## config.mk

```make
export PLATFORM = asap7
export DESIGN_NAME = obstacle_scheduler
export DESIGN_NICKNAME = d
export VERILOG_FILES = /design/src/rtl/obstacle_pkg.sv /design/src/rtl/obstacle_lfsr.sv /design/src/rtl/obstacle_scheduler.sv
export SDC_FILE = /design/constraint.sdc
export NUM_CORES = 1
export LEC_CHECK = 0
export ABC_AREA = 1
export BUFFER_PORTS_ARGS = -buffer_cell BUFx2_ASAP7_75t_R
export CAP_MARGIN = 20
export CORE_AREA = 1 1 11 11.2
export CORNER = TC
export DETAILED_ROUTE_END_ITERATION = 8
export DIE_AREA = 0 0 12 12.2
export PLACE_DENSITY = 0.58
export SETUP_SLACK_MARGIN = 15.0
export SYNTH_ARGS = -nofsm -noshare
export SYNTH_HDL_FRONTEND = slang
export SYNTH_SLANG_ARGS = --single-unit
```

## constraint.sdc

```tcl
# times in ps, capacitances in fF
create_clock -name clk -period 320 [get_ports clk]
set_input_delay 16 -clock clk [delete_from_list [all_inputs] [get_ports clk]]
set_output_delay 16 -clock clk [all_outputs]
set_load 2 [all_outputs]
```

## src/rtl/obstacle_pkg.sv

```systemverilog
// -----------------------------------------------------------------------------
// obstacle_pkg
// Shared definitions for the obstacle scheduler slice: slot field widths,
// game-phase encoding, obstacle sprite types and the LFSR step function.
// -----------------------------------------------------------------------------
package obstacle_pkg;

    localparam int POS_W  = 10;
    localparam int TYPE_W = 2;
    localparam int LFSR_W = 8;

    // Fibonacci taps 8,6,5,4 expressed as a mask over bits [7:0].
    localparam logic [LFSR_W-1:0] LFSR_TAPS = 8'hB8;

    typedef enum logic [1:0] {
        IDLE = 2'd0,
        RUN  = 2'd1,
        HALT = 2'd2
    } game_state_e;

    typedef enum logic [TYPE_W-1:0] {
        CACTUS_S = 2'd0,
        CACTUS_L = 2'd1,
        CACTUS_G = 2'd2,
        BIRD     = 2'd3
    } obstacle_type_e;

    // One shift-left step; the XOR of the tapped bits feeds bit 0.
    function automatic logic [LFSR_W-1:0] lfsr_step(input logic [LFSR_W-1:0] v);
        lfsr_step = {v[LFSR_W-2:0], ^(v & LFSR_TAPS)};
    endfunction

endpackage

```

## src/rtl/obstacle_lfsr.sv

```systemverilog
// -----------------------------------------------------------------------------
// obstacle_lfsr
// 8-bit Fibonacci LFSR used for spawn spacing and obstacle type selection.
// Ports:
//   clk     in   system clock
//   rst_n   in   synchronous active-low reset (loads SEED)
//   advance in   step the register by one position
//   value   out  current LFSR contents
// -----------------------------------------------------------------------------
module obstacle_lfsr
    import obstacle_pkg::*;
#(
    parameter logic [LFSR_W-1:0] SEED = 8'hA5
) (
    input  logic              clk,
    input  logic              rst_n,
    input  logic              advance,
    output logic [LFSR_W-1:0] value
);

    // Shift register: seed on reset, one step per advance strobe.
    always_ff @(posedge clk) begin
        if (!rst_n) begin
            value <= SEED;
        end else if (advance) begin
            value <= lfsr_step(value);
        end else begin
            value <= value;
        end
    end

endmodule

```

## src/rtl/obstacle_scheduler.sv

```systemverilog
// -----------------------------------------------------------------------------
// obstacle_scheduler
// Owns the two on-screen obstacle slots: per-tick movement, despawn, LFSR
// randomised spawn spacing, spawn arbitration and the IDLE/RUN/HALT phase FSM.
// Ports:
//   clk, rst_n           clock, synchronous active-low reset
//   game_tick            one-cycle frame strobe
//   start, crash         start request / collision detected
//   speed[2:0]           pixels moved per tick
//   obstacle1/2_pos      slot x positions (0 when inactive)
//   obstacle1/2_type     slot sprite types
//   obstacle_active[1:0] bit0 = slot 1, bit1 = slot 2
//   spawn_pulse          one-cycle strobe when a slot is claimed
//   game_frozen          high in IDLE and HALT
// Build option: OBSTACLE_SCHED_SPEEDUP_EN adds a saturating level bonus to
// the speed, bumped after every 16th spawn.
// -----------------------------------------------------------------------------
module obstacle_scheduler
    import obstacle_pkg::*;
#(
    parameter logic [POS_W-1:0]  SPAWN_X   = 10'd640,
    parameter logic [7:0]        FIRST_GAP = 8'd20,
    parameter logic [7:0]        MIN_GAP   = 8'd40,
    parameter logic [7:0]        GAP_MASK  = 8'h3F,
    parameter logic [LFSR_W-1:0] LFSR_SEED = 8'hA5
) (
    input  logic              clk,
    input  logic              rst_n,
    input  logic              game_tick,
    input  logic              start,
    input  logic              crash,
    input  logic [2:0]        speed,
    output logic [POS_W-1:0]  obstacle1_pos,
    output logic [POS_W-1:0]  obstacle2_pos,
    output logic [TYPE_W-1:0] obstacle1_type,
    output logic [TYPE_W-1:0] obstacle2_type,
    output logic [1:0]        obstacle_active,
    output logic              spawn_pulse,
    output logic              game_frozen
);

    game_state_e        state_r;
    logic [POS_W-1:0]   pos_r  [2];
    logic [TYPE_W-1:0]  type_r [2];
    logic [1:0]         active_r;
    logic [7:0]         gap_r;
    logic               pulse_r;
    logic               frozen_r;

    logic [LFSR_W-1:0]  lfsr_s;
    logic [2:0]         eff_speed_s;
    logic [POS_W-1:0]   step_pos_s [2];
    logic [1:0]         step_active_s;
    logic [7:0]         step_gap_s;
    logic               spawn_s;
    logic               spawn_idx_s;
    logic               enter_run_s;
    logic               do_step_s;

    obstacle_lfsr #(
        .SEED (LFSR_SEED)
    ) u_lfsr (
        .clk     (clk),
        .rst_n   (rst_n),
        .advance (game_tick),
        .value   (lfsr_s)
    );

`ifdef OBSTACLE_SCHED_SPEEDUP_EN
    logic [2:0] level_r;
    logic [3:0] spawn_cnt_r;
    logic [3:0] speed_sum_s;

    // Effective speed is speed plus level bonus, clamped to 7.
    always_comb begin
        speed_sum_s = {1'b0, speed} + {1'b0, level_r};
        if (speed_sum_s > 4'd7) begin
            eff_speed_s = 3'd7;
        end else begin
            eff_speed_s = speed_sum_s[2:0];
        end
    end

    // Level tracking: the 4-bit spawn counter wraps every 16 spawns.
    always_ff @(posedge clk) begin
        if (!rst_n) begin
            level_r     <= 3'd0;
            spawn_cnt_r <= 4'd0;
        end else if (enter_run_s) begin
            level_r     <= 3'd0;
            spawn_cnt_r <= 4'd0;
        end else if (do_step_s && spawn_s) begin
            spawn_cnt_r <= spawn_cnt_r + 4'd1;
            if ((spawn_cnt_r == 4'd15) && (level_r != 3'd7)) begin
                level_r <= level_r + 3'd1;
            end
        end
    end
`else
    assign eff_speed_s = speed;
`endif

    // Tick step results: movement/despawn, gap countdown and spawn decision,
    // all judged on the slot/counter state at the start of the tick.
    always_comb begin
        enter_run_s = ((state_r == IDLE) || (state_r == HALT)) && start;
        do_step_s   = (state_r == RUN) && !crash && game_tick;
        for (int i = 0; i < 2; i++) begin
            if (active_r[i] && (pos_r[i] > {7'd0, eff_speed_s})) begin
                step_pos_s[i]    = pos_r[i] - {7'd0, eff_speed_s};
                step_active_s[i] = 1'b1;
            end else begin
                step_pos_s[i]    = {POS_W{1'b0}};
                step_active_s[i] = 1'b0;
            end
        end
        // A slot freed during this tick is not counted as free here.
        spawn_s     = (gap_r == 8'd0) && (active_r != 2'b11);
        spawn_idx_s = active_r[0];
        if (spawn_s) begin
            step_gap_s = MIN_GAP + (lfsr_s & GAP_MASK);
        end else if (gap_r != 8'd0) begin
            step_gap_s = gap_r - 8'd1;
        end else begin
            step_gap_s = gap_r;
        end
    end

    // Phase FSM and slot registers; all outputs are driven from these.
    always_ff @(posedge clk) begin
        if (!rst_n) begin
            state_r  <= IDLE;
            frozen_r <= 1'b1;
            pulse_r  <= 1'b0;
            active_r <= 2'b00;
            gap_r    <= 8'd0;
            for (int i = 0; i < 2; i++) begin
                pos_r[i]  <= {POS_W{1'b0}};
                type_r[i] <= CACTUS_S;
            end
        end else begin
            pulse_r <= 1'b0;
            case (state_r)
                IDLE, HALT: begin
                    // In HALT start wins over a simultaneous crash.
                    if (start) begin
                        state_r  <= RUN;
                        frozen_r <= 1'b0;
                        active_r <= 2'b00;
                        gap_r    <= FIRST_GAP;
                        for (int i = 0; i < 2; i++) begin
                            pos_r[i]  <= {POS_W{1'b0}};
                            type_r[i] <= CACTUS_S;
                        end
                    end
                end
                RUN: begin
                    // Crash wins over start and suppresses the tick step.
                    if (crash) begin
                        state_r  <= HALT;
                        frozen_r <= 1'b1;
                    end else if (game_tick) begin
                        active_r <= step_active_s;
                        gap_r    <= step_gap_s;
                        for (int i = 0; i < 2; i++) begin
                            pos_r[i] <= step_pos_s[i];
                        end
                        if (spawn_s) begin
                            active_r[spawn_idx_s] <= 1'b1;
                            pos_r[spawn_idx_s]    <= SPAWN_X;
                            type_r[spawn_idx_s]   <= lfsr_s[TYPE_W-1:0];
                            pulse_r               <= 1'b1;
                        end
                    end
                end
                default: begin
                    state_r  <= IDLE;
                    frozen_r <= 1'b1;
                end
            endcase
        end
    end

    assign obstacle1_pos   = pos_r[0];
    assign obstacle2_pos   = pos_r[1];
    assign obstacle1_type  = type_r[0];
    assign obstacle2_type  = type_r[1];
    assign obstacle_active = active_r;
    assign spawn_pulse     = pulse_r;
    assign game_frozen     = frozen_r;

endmodule

```

-- Word-level counts from Yosys, hierarchy flattened
Memory sizes are Yosys's and may differ from the RTL's.
Index checks and enable logic that the tools add are counted.
Widths: inputs -> output; s select.
- $add $sub $neg: 4
- multiply operators: 0
- div/mod/pow operators: 0
- order comparisons: 4
- equal/unequal tests: 8
- shift-type cells: 0
- muxes and demuxes: 48
- bitwise gates (word level): 7
- reductions and logical operators: 14
- operators with widths (operator ; count):
    $mux 10 ; 6
    $mux 8 ; 5
    $mux 1 ; 23
    $gt 10x3->1 ; 2
    $sub 10x3->10 ; 2
    $mux 2 ; 9
    $pmux 8 s2 ; 1
    $ne 2x2->1 const B ; 5
    $logic_not 8->1 ; 1
    $pmux 2 s2 ; 2
    $reduce_bool 8->1 ; 1
    $reduce_xor 8->1 ; 1
    $sub 8x1->8 const B ; 1
    $add 6x6->7 const A ; 1
    $or 1x1->1 ; 6
    $reduce_and 5->1 ; 1
    $logic_and 1x1->1 ; 4
    $reduce_and 4->1 ; 1
    $reduce_or 2->1 ; 2
    $ne 3x2->1 const B ; 1
    $eq 2x1->1 const B ; 1
    $eq 2x2->1 const B ; 1
    $logic_not 2->1 ; 1
    $lt 1x2->1 const B ; 1
    6 further kinds ; 6
- bits in registers: 22
- latch bits: 0
- RAM bits: 24
- bits in read-only memories: 0
- input bits: 8
- word-level logic and storage cells: 93
- memories: 2
- memory list (memory ; depth ; width ; read ports ; clocked after memory_dff ; wr ports ; RTL line ; text):
    pos_r ; 2 ; 10 ; 2 ; 0 ; 3 ; obstacle_scheduler.sv:43 ; logic [POS_W-1:0] pos_r [2];
    type_r ; 2 ; 2 ; 2 ; 0 ; 2 ; obstacle_scheduler.sv:44 ; logic [TYPE_W-1:0] type_r [2];

-- Logic depth before layout (Yosys ltp)
Gate-level depths: netlist (run 1).
- depth in word-level cells: 10
- gate-level depth with buffers: 10
- mapped depth without buffers: 10

-- Modules after synthesis
From an unflattened synthesis (run 1), not the netlist that was laid out.
- cell total of the unflattened synthesis: 316
- area total of the unflattened synthesis: 40.839 µm²
- by module, submodules not included (module ; times used ; cells each ; area an instance (µm²) ; sequential area each (µm²)):
    obstacle_scheduler ; 1 ; 277 ; 35.663 ; 11.081
    obstacle_lfsr ; 1 ; 39 ; 5.176 ; 2.333

-- Least setup slack after synthesis (run 1)
No wires, ideal clock.
- kind: reg-to-reg
- start point: memory pos_r[0][1]
- end point: memory pos_r[0][8]
- setup time: 18.0 ps
- arrival: 261.5 ps
- data required time: 302.0 ps
- slack: 40.5 ps
- cell stages (with the launch flop): 11
- path through: DFFHQNx1 INVx1 FAx1 INVx1 OA21x2 NOR2x1 NAND2x1 NOR2x2 INVx1 OA21x2 OA21x2
- RTL lines (element ; RTL line):
    start: declaration ; obstacle_scheduler.sv:43

==> results.yml, run 1 <==
critical_path:
  reg2reg_depth: 8
  endpoint: "pos_r[1][9]$_SDFFE_PP1P_"
  worstSetupPathType: "reg2reg"
  timing.rr.start: "state_r[0]$_SDFFE_PN0P_"
  crit_path_start_kind: "flip-flop"
  crit_family: "simple AND/OR/NAND/NOR gates"
  cp-startpoint: "state_r[0]$_SDFFE_PN0P_"
  path_buf_inv: 2
  arrival_ps: 337
  r2r_slack_ps: 25
  cp_max_fo: 10
  cp_slowest_cell: "DFFHQNx1"
  crit_chain: "INVx3, NAND2x2, OR3x2, NAND2x2, INVx3, OR3x1, XOR2x2, OAI21x1"
  cp-end-kind: "flip-flop"
  crit_cells: 8
  worstReg2RegEnd: "pos_r[1][9]$_SDFFE_PP1P_"
  max_stage_delay_ps: 73
  cp.required_ps: 362
sta:
  setup_viol: 0
  clock_skew_ps: 5.399
  hold_viol: 0
  fin_crit_ps: 294.8
  worstMarginPinSlew_ps: 74.00
  grt_setup_unrepaired: "no"
  fin_crit_sh_pct: 92.13
  fin_tns_setup_ps: 0
  final_max_slew_viol_count: 0
  timing.fmax_ghz: 3.392
  relSlewSlack_pct: 76.87
floorplan:
  io-pin-count: 36
  initial_core_util_pct: 39.19
  rows: 37
  die_w_um: 12
  die_h_um: 12.20
  dieArea_um2: 146.4
  core_area_um2: 99.26
placed_design:
  placedCellCount: 416
  hpwl_um: 502.7
  gp_congestion: 0.4960
  io_buffers: 35
routing:
  wl_per_cell_um: 1.495
  antenna_left: 0
  drt_wl_total_um: 646
  post_drt_via_cell_ratio: 5.667
  dr.pass1.iters: 2
  dr.first_iter.drc_count: 19
  vias: 2448
  drcViolationCount: 0
cells_and_area:
  nFillCells: 557
  syn2layout_area_growth_pct: 15.52
  instances_no_fill: 432
  final_nets: 368
  drive_gt1_share_pct: 34.08
  diodes: 0
global_route:
  grt_pass1_wl_um: 1104
  grt-ovfl-total: 0
  grt.total_usage_pct: 5.772
  grt_max_degree: 15
  grt_pass1_vias: 2338
clocking:
  clk_path_buf_depth: 2
  numCtsBuffers: 5
  htree_levels: 2
  clkTransAtPathRegs_ps: 43
  cts_tree: "built"
  worstSkewPairLatency_ps: 57
  clock_sinks: 46
  cts-root-buf: "BUFx2"
  cts_resized: 0
logic_synthesis:
  synth_most_common_cell: "INVx1"
  synth_flop_cell: "DFFHQNx1"
  ys_ff_latch: 46
  synth_area_leaders: "DFFHQNx1 (34%), NOR2x1 (7.4%), OAI21x1 (6.3%), INVx1 (6.0%), NAND2x1 (5.4%)"
  ys_types: 35
  yosysTopAreaCell: "DFFHQNx1"
  synthCells: 307
  synth_common_cells: "INVx1 (53), DFFHQNx1 (46), NOR2x1 (33)"
  synth_area_um2: 38.90
  synth_area_per_cell_um2: 0.1267
  ys_warn_count: 1
  ys_seq_area_share_pct: 34.48
  synthArstFlopShare_pct: 0
  synth.top_cell.area_share_pct: 34.48
  syn_nets: 318
job:
  drv_cap: 0
power:
  internal_power_uw: 272.7
  pwr-share-clk_pct: 25.1
  powerDensity_nw_per_um2: 8935
  p_sw_share_pct: 32.07
  p_seq_share_pct: 47.1
  leakage_nw: 38.40
  p_switching_uw: 128.8
  combPwrFrac_pct: 27.8
  vdd_drop_max_uv: 2659
min_path:
  hold_path.class: "in2reg"
outcome:
  status: "completed"
[state kept, by name, summed over array words and instances (netlist names)]
signal / cells
pos_r: 20
gap_r: 8
u_lfsr.value: 8
type_r: 4
obstacle_active: 2
state_r: 2
game_frozen: 1
spawn_pulse: 1
[power groups by stage]
stage	Clock (mW)	Combinational (mW)	Sequential [mW]
after floorplan	0	0.0971	0.196
after global placement	0	0.110	0.197
after detailed placement	0	0.110	0.197
after CTS	0.103	0.111	0.190
after global routing	0.109	0.118	0.190
final	0.101	0.112	0.189
[tightest hold or removal path, cell delays in order]
cell and delay (ps):
BUFx2 17, INVx1 29, NOR2x1 20
[per-layer routing]
metal | up-vias | part of all wire, % | global-route usage [%] | routed length, um
M7 | - | 0 | 0 | 0
M5 | 0 | 3.4 | 1.996 | 22
M6 | 0 | 0 | 0 | 0
M2 | 1307 | 43 | 13.02 | 280
M4 | 25 | 5.0 | 1.871 | 32
M3 | 63 | 48 | 11.32 | 310
M1 | 1053 | - | - | -
[placed cells by master (no fill, tap or decap), drive strengths merged]
| cell type | synthesis | routed |
|---|---|---|
| BUF | 4 | 54 |
| NAND2 | 31 | 31 |
| AOI21 | 16 | 16 |
| OAI22 | 1 | 1 |
| AO31 | 1 | 1 |
| NOR2 | 37 | 37 |
| AO22 | 3 | 3 |
| AND3 | 8 | 8 |
| AO221 | 1 | 1 |
| OAI21 | 21 | 21 |
| AO21 | 20 | 20 |
| XNOR2 | 5 | 5 |
| XOR2 | 14 | 14 |
| INV | 60 | 61 |
| AND2 | 9 | 9 |
| NAND3 | 2 | 2 |
| OA21 | 17 | 17 |
| DFFHQN | 46 | 46 |
| FA | 3 | 3 |
| OR3 | 5 | 5 |
| OR4 | 1 | 1 |
| AOI22 | 1 | 1 |
| NOR3 | 1 | 1 |
[logic make-up after synthesis]
group	share of synthesized area, %
adders and majority gates	1.574
DFF	34.48
and+or+nand+nor	24.70
xor gates and xnor gates	7.871
buffers and inverters	8.583
AOI/OAI and AO/OA	22.79
[area by class of cell]
cell class / instances / area, um^2 / area share, %
Tap cell: 74 / 2.158 / 4.802
Sequential cell: 46 / 13.41 / 29.85
Inverter: 60 / 2.785 / 6.197
Multi-Input combinational cell: 197 / 22.15 / 49.29
Clock buffer: 7 / 0.7727 / 1.720
Timing Repair Buffer: 47 / 3.587 / 7.982
Clock inverter: 1 / 0.07290 / 0.1622
[metrics by stage]
step	setup WS [ps]	instance area [um^2]	hold WS (ps)	power, mW	utilization (%)
3_5_place_dp	31.50	43.40	51.86	0.3075	43.73
3_3_place_gp	35.01	43.40	51.80	0.3072	43.73
2_1_floorplan	40.52	38.90	35.90	0.2936	-
5_1_grt	14.40	44.94	0.5496	0.4165	45.27
6_report	25.19	44.94	4.230	0.4015	45.27
4_1_cts	25.96	44.61	3.402	0.4044	44.95
[worst min path at each step]
| stage | slack, ps | cells after the start | startpoint | end |
|---|---|---|---|---|
| floorplan | 36 | 3 | crash | state_r[1]$_SDFFE_PN0P_ |
| global placement | 52 | 1 | type_r[0][0]$_SDFFCE_PN0P_ | type_r[0][0]$_SDFFCE_PN0P_ |
| detailed placement | 52 | 1 | type_r[0][0]$_SDFFCE_PN0P_ | type_r[0][0]$_SDFFCE_PN0P_ |
| CTS | 3 | 3 | game_tick | u_lfsr.value[0]$_SDFFE_PN1P_ |
| global route | 0.5 | 3 | game_tick | u_lfsr.value[0]$_SDFFE_PN1P_ |
| finish | 4 | 3 | rst_n | state_r[0]$_SDFFE_PN0P_ |
[what timing repair did]
item	CTS	global route
endpoints found under the setup margin	0	4
hold buffers	5	0
hold endpoints to repair	6	0
setup buffers	0	3
Power figures use the tool's default switching activity.
==> run 2: changes to the inputs <==
RECOVER_POWER = 100   (was unset)
==> run 2 against run 1 <==
- via count down 0.41%
- clock power about the same
- sequential power about the same
- cell count stayed put
- maximum frequency down 2.3%
==> results.yml, run 2 (synthesis results as in run 1) <==
outcome:
  status: "completed"
critical_path:
  cp.required_ps: 362
  cp_max_fo: 10
  arrival_ps: 344
  cp-end-kind: "flip-flop"
  crit_path_start_kind: "flip-flop"
  worstSetupPathType: "reg2reg"
sta:
  hold_viol: 0
  timing.fmax_ghz: 3.315
  clock_skew_ps: 5.398
  whs_ps: 4.374
  setup_viol: 0
  relSlewSlack_pct: 76.91
  fin_crit_ps: 301.6
  final_max_slew_viol_count: 0
  grt_setup_unrepaired: "no"
  fin_tns_setup_ps: 0
  fin_crit_sh_pct: 94.26
  worstMarginPinSlew_ps: 73.88
routing:
  drcViolationCount: 0
  dr.first_iter.drc_count: 24
  vias: 2438
  dr.pass1.iters: 2
  antenna_left: 0
  drt_wl_total_um: 645
  post_drt_via_cell_ratio: 5.644
  wl_per_cell_um: 1.493
cells_and_area:
  final_nets: 368
  final_common_cell: "INVx1"
  reg_top3: "pos_r (20), gap_r (8), u_lfsr.value (8)"
  top_register: "pos_r"
  diodes: 0
  post-route-util_pct: 45.11
  syn2layout_area_growth_pct: 15.11
  largest_reg_flops: 20
  layout_common_cells: "INVx1 (53), BUFx2 (47), DFFHQNx1 (46)"
  drive_gt1_share_pct: 33.80
floorplan:
  dieArea_um2: 146.4
  die_h_um: 12.20
  initial_core_util_pct: 39.19
  core_area_um2: 99.26
  die_w_um: 12
  rows: 37
  io-pin-count: 36
clocking:
  clock_sinks: 46
  htree_levels: 2
  cts_resized: 0
  cts-root-buf: "BUFx2"
  clkTransAtPathRegs_ps: 43
  worstSkewPairLatency_ps: 57
  numCtsBuffers: 5
  cts_tree: "built"
  clk_path_buf_depth: 2
placed_design:
  gp_congestion: 0.4960
  hpwl_um: 502.7
  io_buffers: 35
global_route:
  grt_max_degree: 15
  grt-ovfl-total: 0
  grt_pass1_wl_um: 1104
  grt_pass1_vias: 2338
  grt.total_usage_pct: 5.772
power:
  powerDensity_nw_per_um2: 8963
  vdd_drop_max_uv: 2657
  leakage_nw: 37.89
job:
  drv_cap: 0
min_path:
  hold_path.class: "in2reg"
==> run 2: cell types whose count changed in the layout (fill, tap and decap cells not counted) <==
cell	previous run	this run
BUFx2	45	47
AND2x2	7	8
BUFx3	6	5
OR3x2	1	0
AND2x4	2	1
OR3x1	4	5
BUFx6f	1	0
==> run 2: cell type report <==
type / instances / area (um^2)
clock buffers: 7 / 0.7727
clock inverters: 1 / 0.07290
fillers: 558 / 54.49
inverters: 60 / 2.785
multi-input cells: 197 / 22.07
flip-flops and latches: 46 / 13.41
well taps: 74 / 2.158
repair buffers: 47 / 3.499
==> run 2: worst max-delay path: stages (launching register included) <==
cell and delay [ps]:
DFFHQNx1 73, INVx3 18, NAND2x2 17, OR3x1 48, NAND2x2 29, INVx3 23, OR3x1 35, XOR2x2 28
OAI21x1 13
==> run 2: routing by layer <==
layer | routed length, um | GRT usage [%] | vias up | part of all wire [%]
M1 | - | - | 1053 | -
M2 | 283 | 13.02 | 1299 | 44
M3 | 308 | 11.32 | 61 | 48
M4 | 30 | 1.871 | 25 | 4.7
M5 | 22 | 1.996 | 0 | 3.4
M6 | 0 | 0 | 0 | 0
M7 | 0 | 0 | - | 0
==> run 2: what timing repair did <==
action                                 in CTS  in global routing
hold buffers                                5                  0
setup endpoints to repair                   0                  4
setup buffers                               0                  3
endpoints found under the hold margin       6                  0
==> run 2: metrics by stage <==
stage / setup WS [ps] / cell area (um^2) / power [mW] / std cells
after floorplan: 40.52 / 38.90 / 0.2936 / 307
after global placement: 35.01 / 43.40 / 0.3072 / 416
after detailed placement: 31.50 / 43.40 / 0.3075 / 416
after CTS: 25.96 / 44.61 / 0.4044 / 429
after global routing: 9.091 / 44.78 / 0.4165 / 432
final: 18.36 / 44.78 / 0.4013 / 432
==> run 2: where the power goes <==
group | switching, mW | internal (mW)
sequential | 0.00848 | 0.181
combinational | 0.0630 | 0.0484
clock | 0.0572 | 0.0434
total | 0.129 | 0.273
==> run 2: worst paths after layout <==
path                         startpoint                         end  slack [ps]  cells past startpoint
max             state_r[0]$_SDFFE_PN0P_    pos_r[1][9]$_SDFFE_PP1P_          18                      8
min                               rst_n     state_r[0]$_SDFFE_PN0P_           4                      3
max reg2reg     state_r[0]$_SDFFE_PN0P_    pos_r[1][9]$_SDFFE_PP1P_          18                      8
min reg2reg  type_r[0][0]$_SDFFCE_PN0P_  type_r[0][0]$_SDFFCE_PN0P_          50                      1
==> run 3: changes to the inputs <==
REMOVE_ABC_BUFFERS = 1   (was unset)
==> run 3 against run 2 <==
- cell count fell by 0.23%
- utilization fell by 0.25 points
- via count fell by 0.45%
- clock power fell by 8%
- largest cell class unchanged
- highest routed layer unchanged
==> results.yml, run 3 (synthesis results as in run 1) <==
sta:
  grt_setup_unrepaired: "no"
  hold_viol: 0
  fin_crit_sh_pct: 93.09
  fin_tns_setup_ps: 0
  timing.fmax_ghz: 3.357
  fin_crit_ps: 297.9
  whs_ps: 2.446
  relSlewSlack_pct: 74.47
  clock_skew_ps: 5.660
  final_max_slew_viol_count: 0
  worstMarginPinSlew_ps: 81.68
  setup_viol: 0
placed_design:
  place_area_um2: 43.49
  io_buffers: 35
  gp_congestion: 0.5232
  hpwl_um: 513.2
global_route:
  grt-ovfl-total: 0
  grt_pass1_vias: 2422
  grt_max_degree: 14
  grt_pass1_wl_um: 1089
  grt.total_usage_pct: 5.591
cells_and_area:
  top_register: "pos_r"
  final_nets: 367
  largest_reg_flops: 20
  syn2layout_area_growth_pct: 14.47
  final_common_cell: "INVx1"
  layout_common_cells: "INVx1 (53), BUFx2 (49), DFFHQNx1 (46)"
  post-route-cell-area_um2: 44.53
  diodes: 0
  reg_top3: "pos_r (20), gap_r (8), u_lfsr.value (8)"
  drive_gt1_share_pct: 33.05
routing:
  wl_per_cell_um: 1.476
  wl_m4_um: 38
  drt_wl_total_um: 636
  wl_m2_um: 269
  dr.first_iter.drc_count: 67
  dr.pass1.iters: 3
  post_drt_via_cell_ratio: 5.631
  antenna_left: 0
  vias: 2427
  drcViolationCount: 0
  routed-wl-m3_um: 309
floorplan:
  io-pin-count: 36
  initial_core_util_pct: 39.19
  core_area_um2: 99.26
  dieArea_um2: 146.4
  rows: 37
  die_w_um: 12
  die_h_um: 12.20
clocking:
  worstSkewPairLatency_ps: 57
  cts_resized: 0
  clock_sinks: 46
  cts_setup_buffers: 0
  cts-root-buf: "BUFx2"
  htree_levels: 2
  cts_tree: "built"
  numCtsBuffers: 5
  clkTransAtPathRegs_ps: 45
  clk_path_buf_depth: 2
outcome:
  status: "completed"
critical_path:
  arrival_ps: 343
  cp.required_ps: 365
  worstSetupPathType: "reg2reg"
  cp_max_fo: 10
  cp-end-kind: "flip-flop"
  reg2reg_depth: 8
  crit_path_start_kind: "flip-flop"
power:
  vdd_drop_max_uv: 2382
  leakage_nw: 37.47
  powerDensity_nw_per_um2: 8801
min_path:
  hold_path.class: "in2reg"
  min_path_cells: 4
job:
  drv_cap: 0
[run 3: cell count changes in the layout (fill, tap and decap cells not counted), sizes merged]
cell	previous run	this run
INV	61	60
[run 3: layer usage]
| layer | GRT usage [%] | share of wire, % |
|---|---|---|
| M3 | 11.32 | 49 |
| M7 | 0 | 0 |
| M2 | 12.30 | 42 |
| M4 | 2.058 | 6.0 |
| M5 | 1.546 | 3.0 |
| M6 | 0 | 0 |
[run 3: final timing paths]
kind	startpoint	to	slack, ps
worst min register to register	type_r[0][1]$_SDFFCE_PN0P_	type_r[0][1]$_SDFFCE_PN0P_	50
worst max register to register	state_r[0]$_SDFFE_PN0P_	pos_r[1][9]$_SDFFE_PP1P_	22
worst max-delay path	state_r[0]$_SDFFE_PN0P_	pos_r[1][9]$_SDFFE_PP1P_	22
worst min-delay path	speed[0]	pos_r[1][1]$_SDFFE_PP0P_	2
[run 3: through the flow]
stage / total power [mW] / util (%) / std cells / setup slack, ps
2_1_floorplan: 0.2898 / - / 303 / 26.21
3_3_place_gp: 0.3068 / 43.82 / 417 / 32.56
3_5_place_dp: 0.3070 / 43.82 / 417 / 31.55
4_1_cts: 0.3959 / 45.02 / 431 / 29.45
5_1_grt: 0.4050 / 44.86 / 431 / 9.518
6_report: 0.3919 / 44.86 / 431 / 22.12
[run 3: where the power goes]
group | switching, mW | internal [mW] | leakage [nW]
Sequential | 0.00857 | 0.181 | 10.2
Clock | 0.0553 | 0.0377 | 0.853
Combinational | 0.0618 | 0.0477 | 26.4
Total | 0.126 | 0.266 | 37.5
[run 3: cell type report]
type	count	area, um^2
fillers	533	54.73
inverters	60	2.785
repair buffers	46	3.397
flip-flops and latches	46	13.41
multi-input cells	197	22.02
well taps	74	2.158
clock buffers	8	0.7582
[run 3: repair_timing]
action,in CTS,in global routing
hold buffers,6,0
endpoints found under the hold margin,5,0
setup endpoints to repair,0,0
[run 3: critical path: stages (launching register included)]
cell,delay (ps)
DFFHQNx1,73
INVx3,18
NAND2x2,17
OR3x1,48
NAND2x2,30
INVx3,24
OR3x1,35
XOR2x2,28
OAI21x1,11
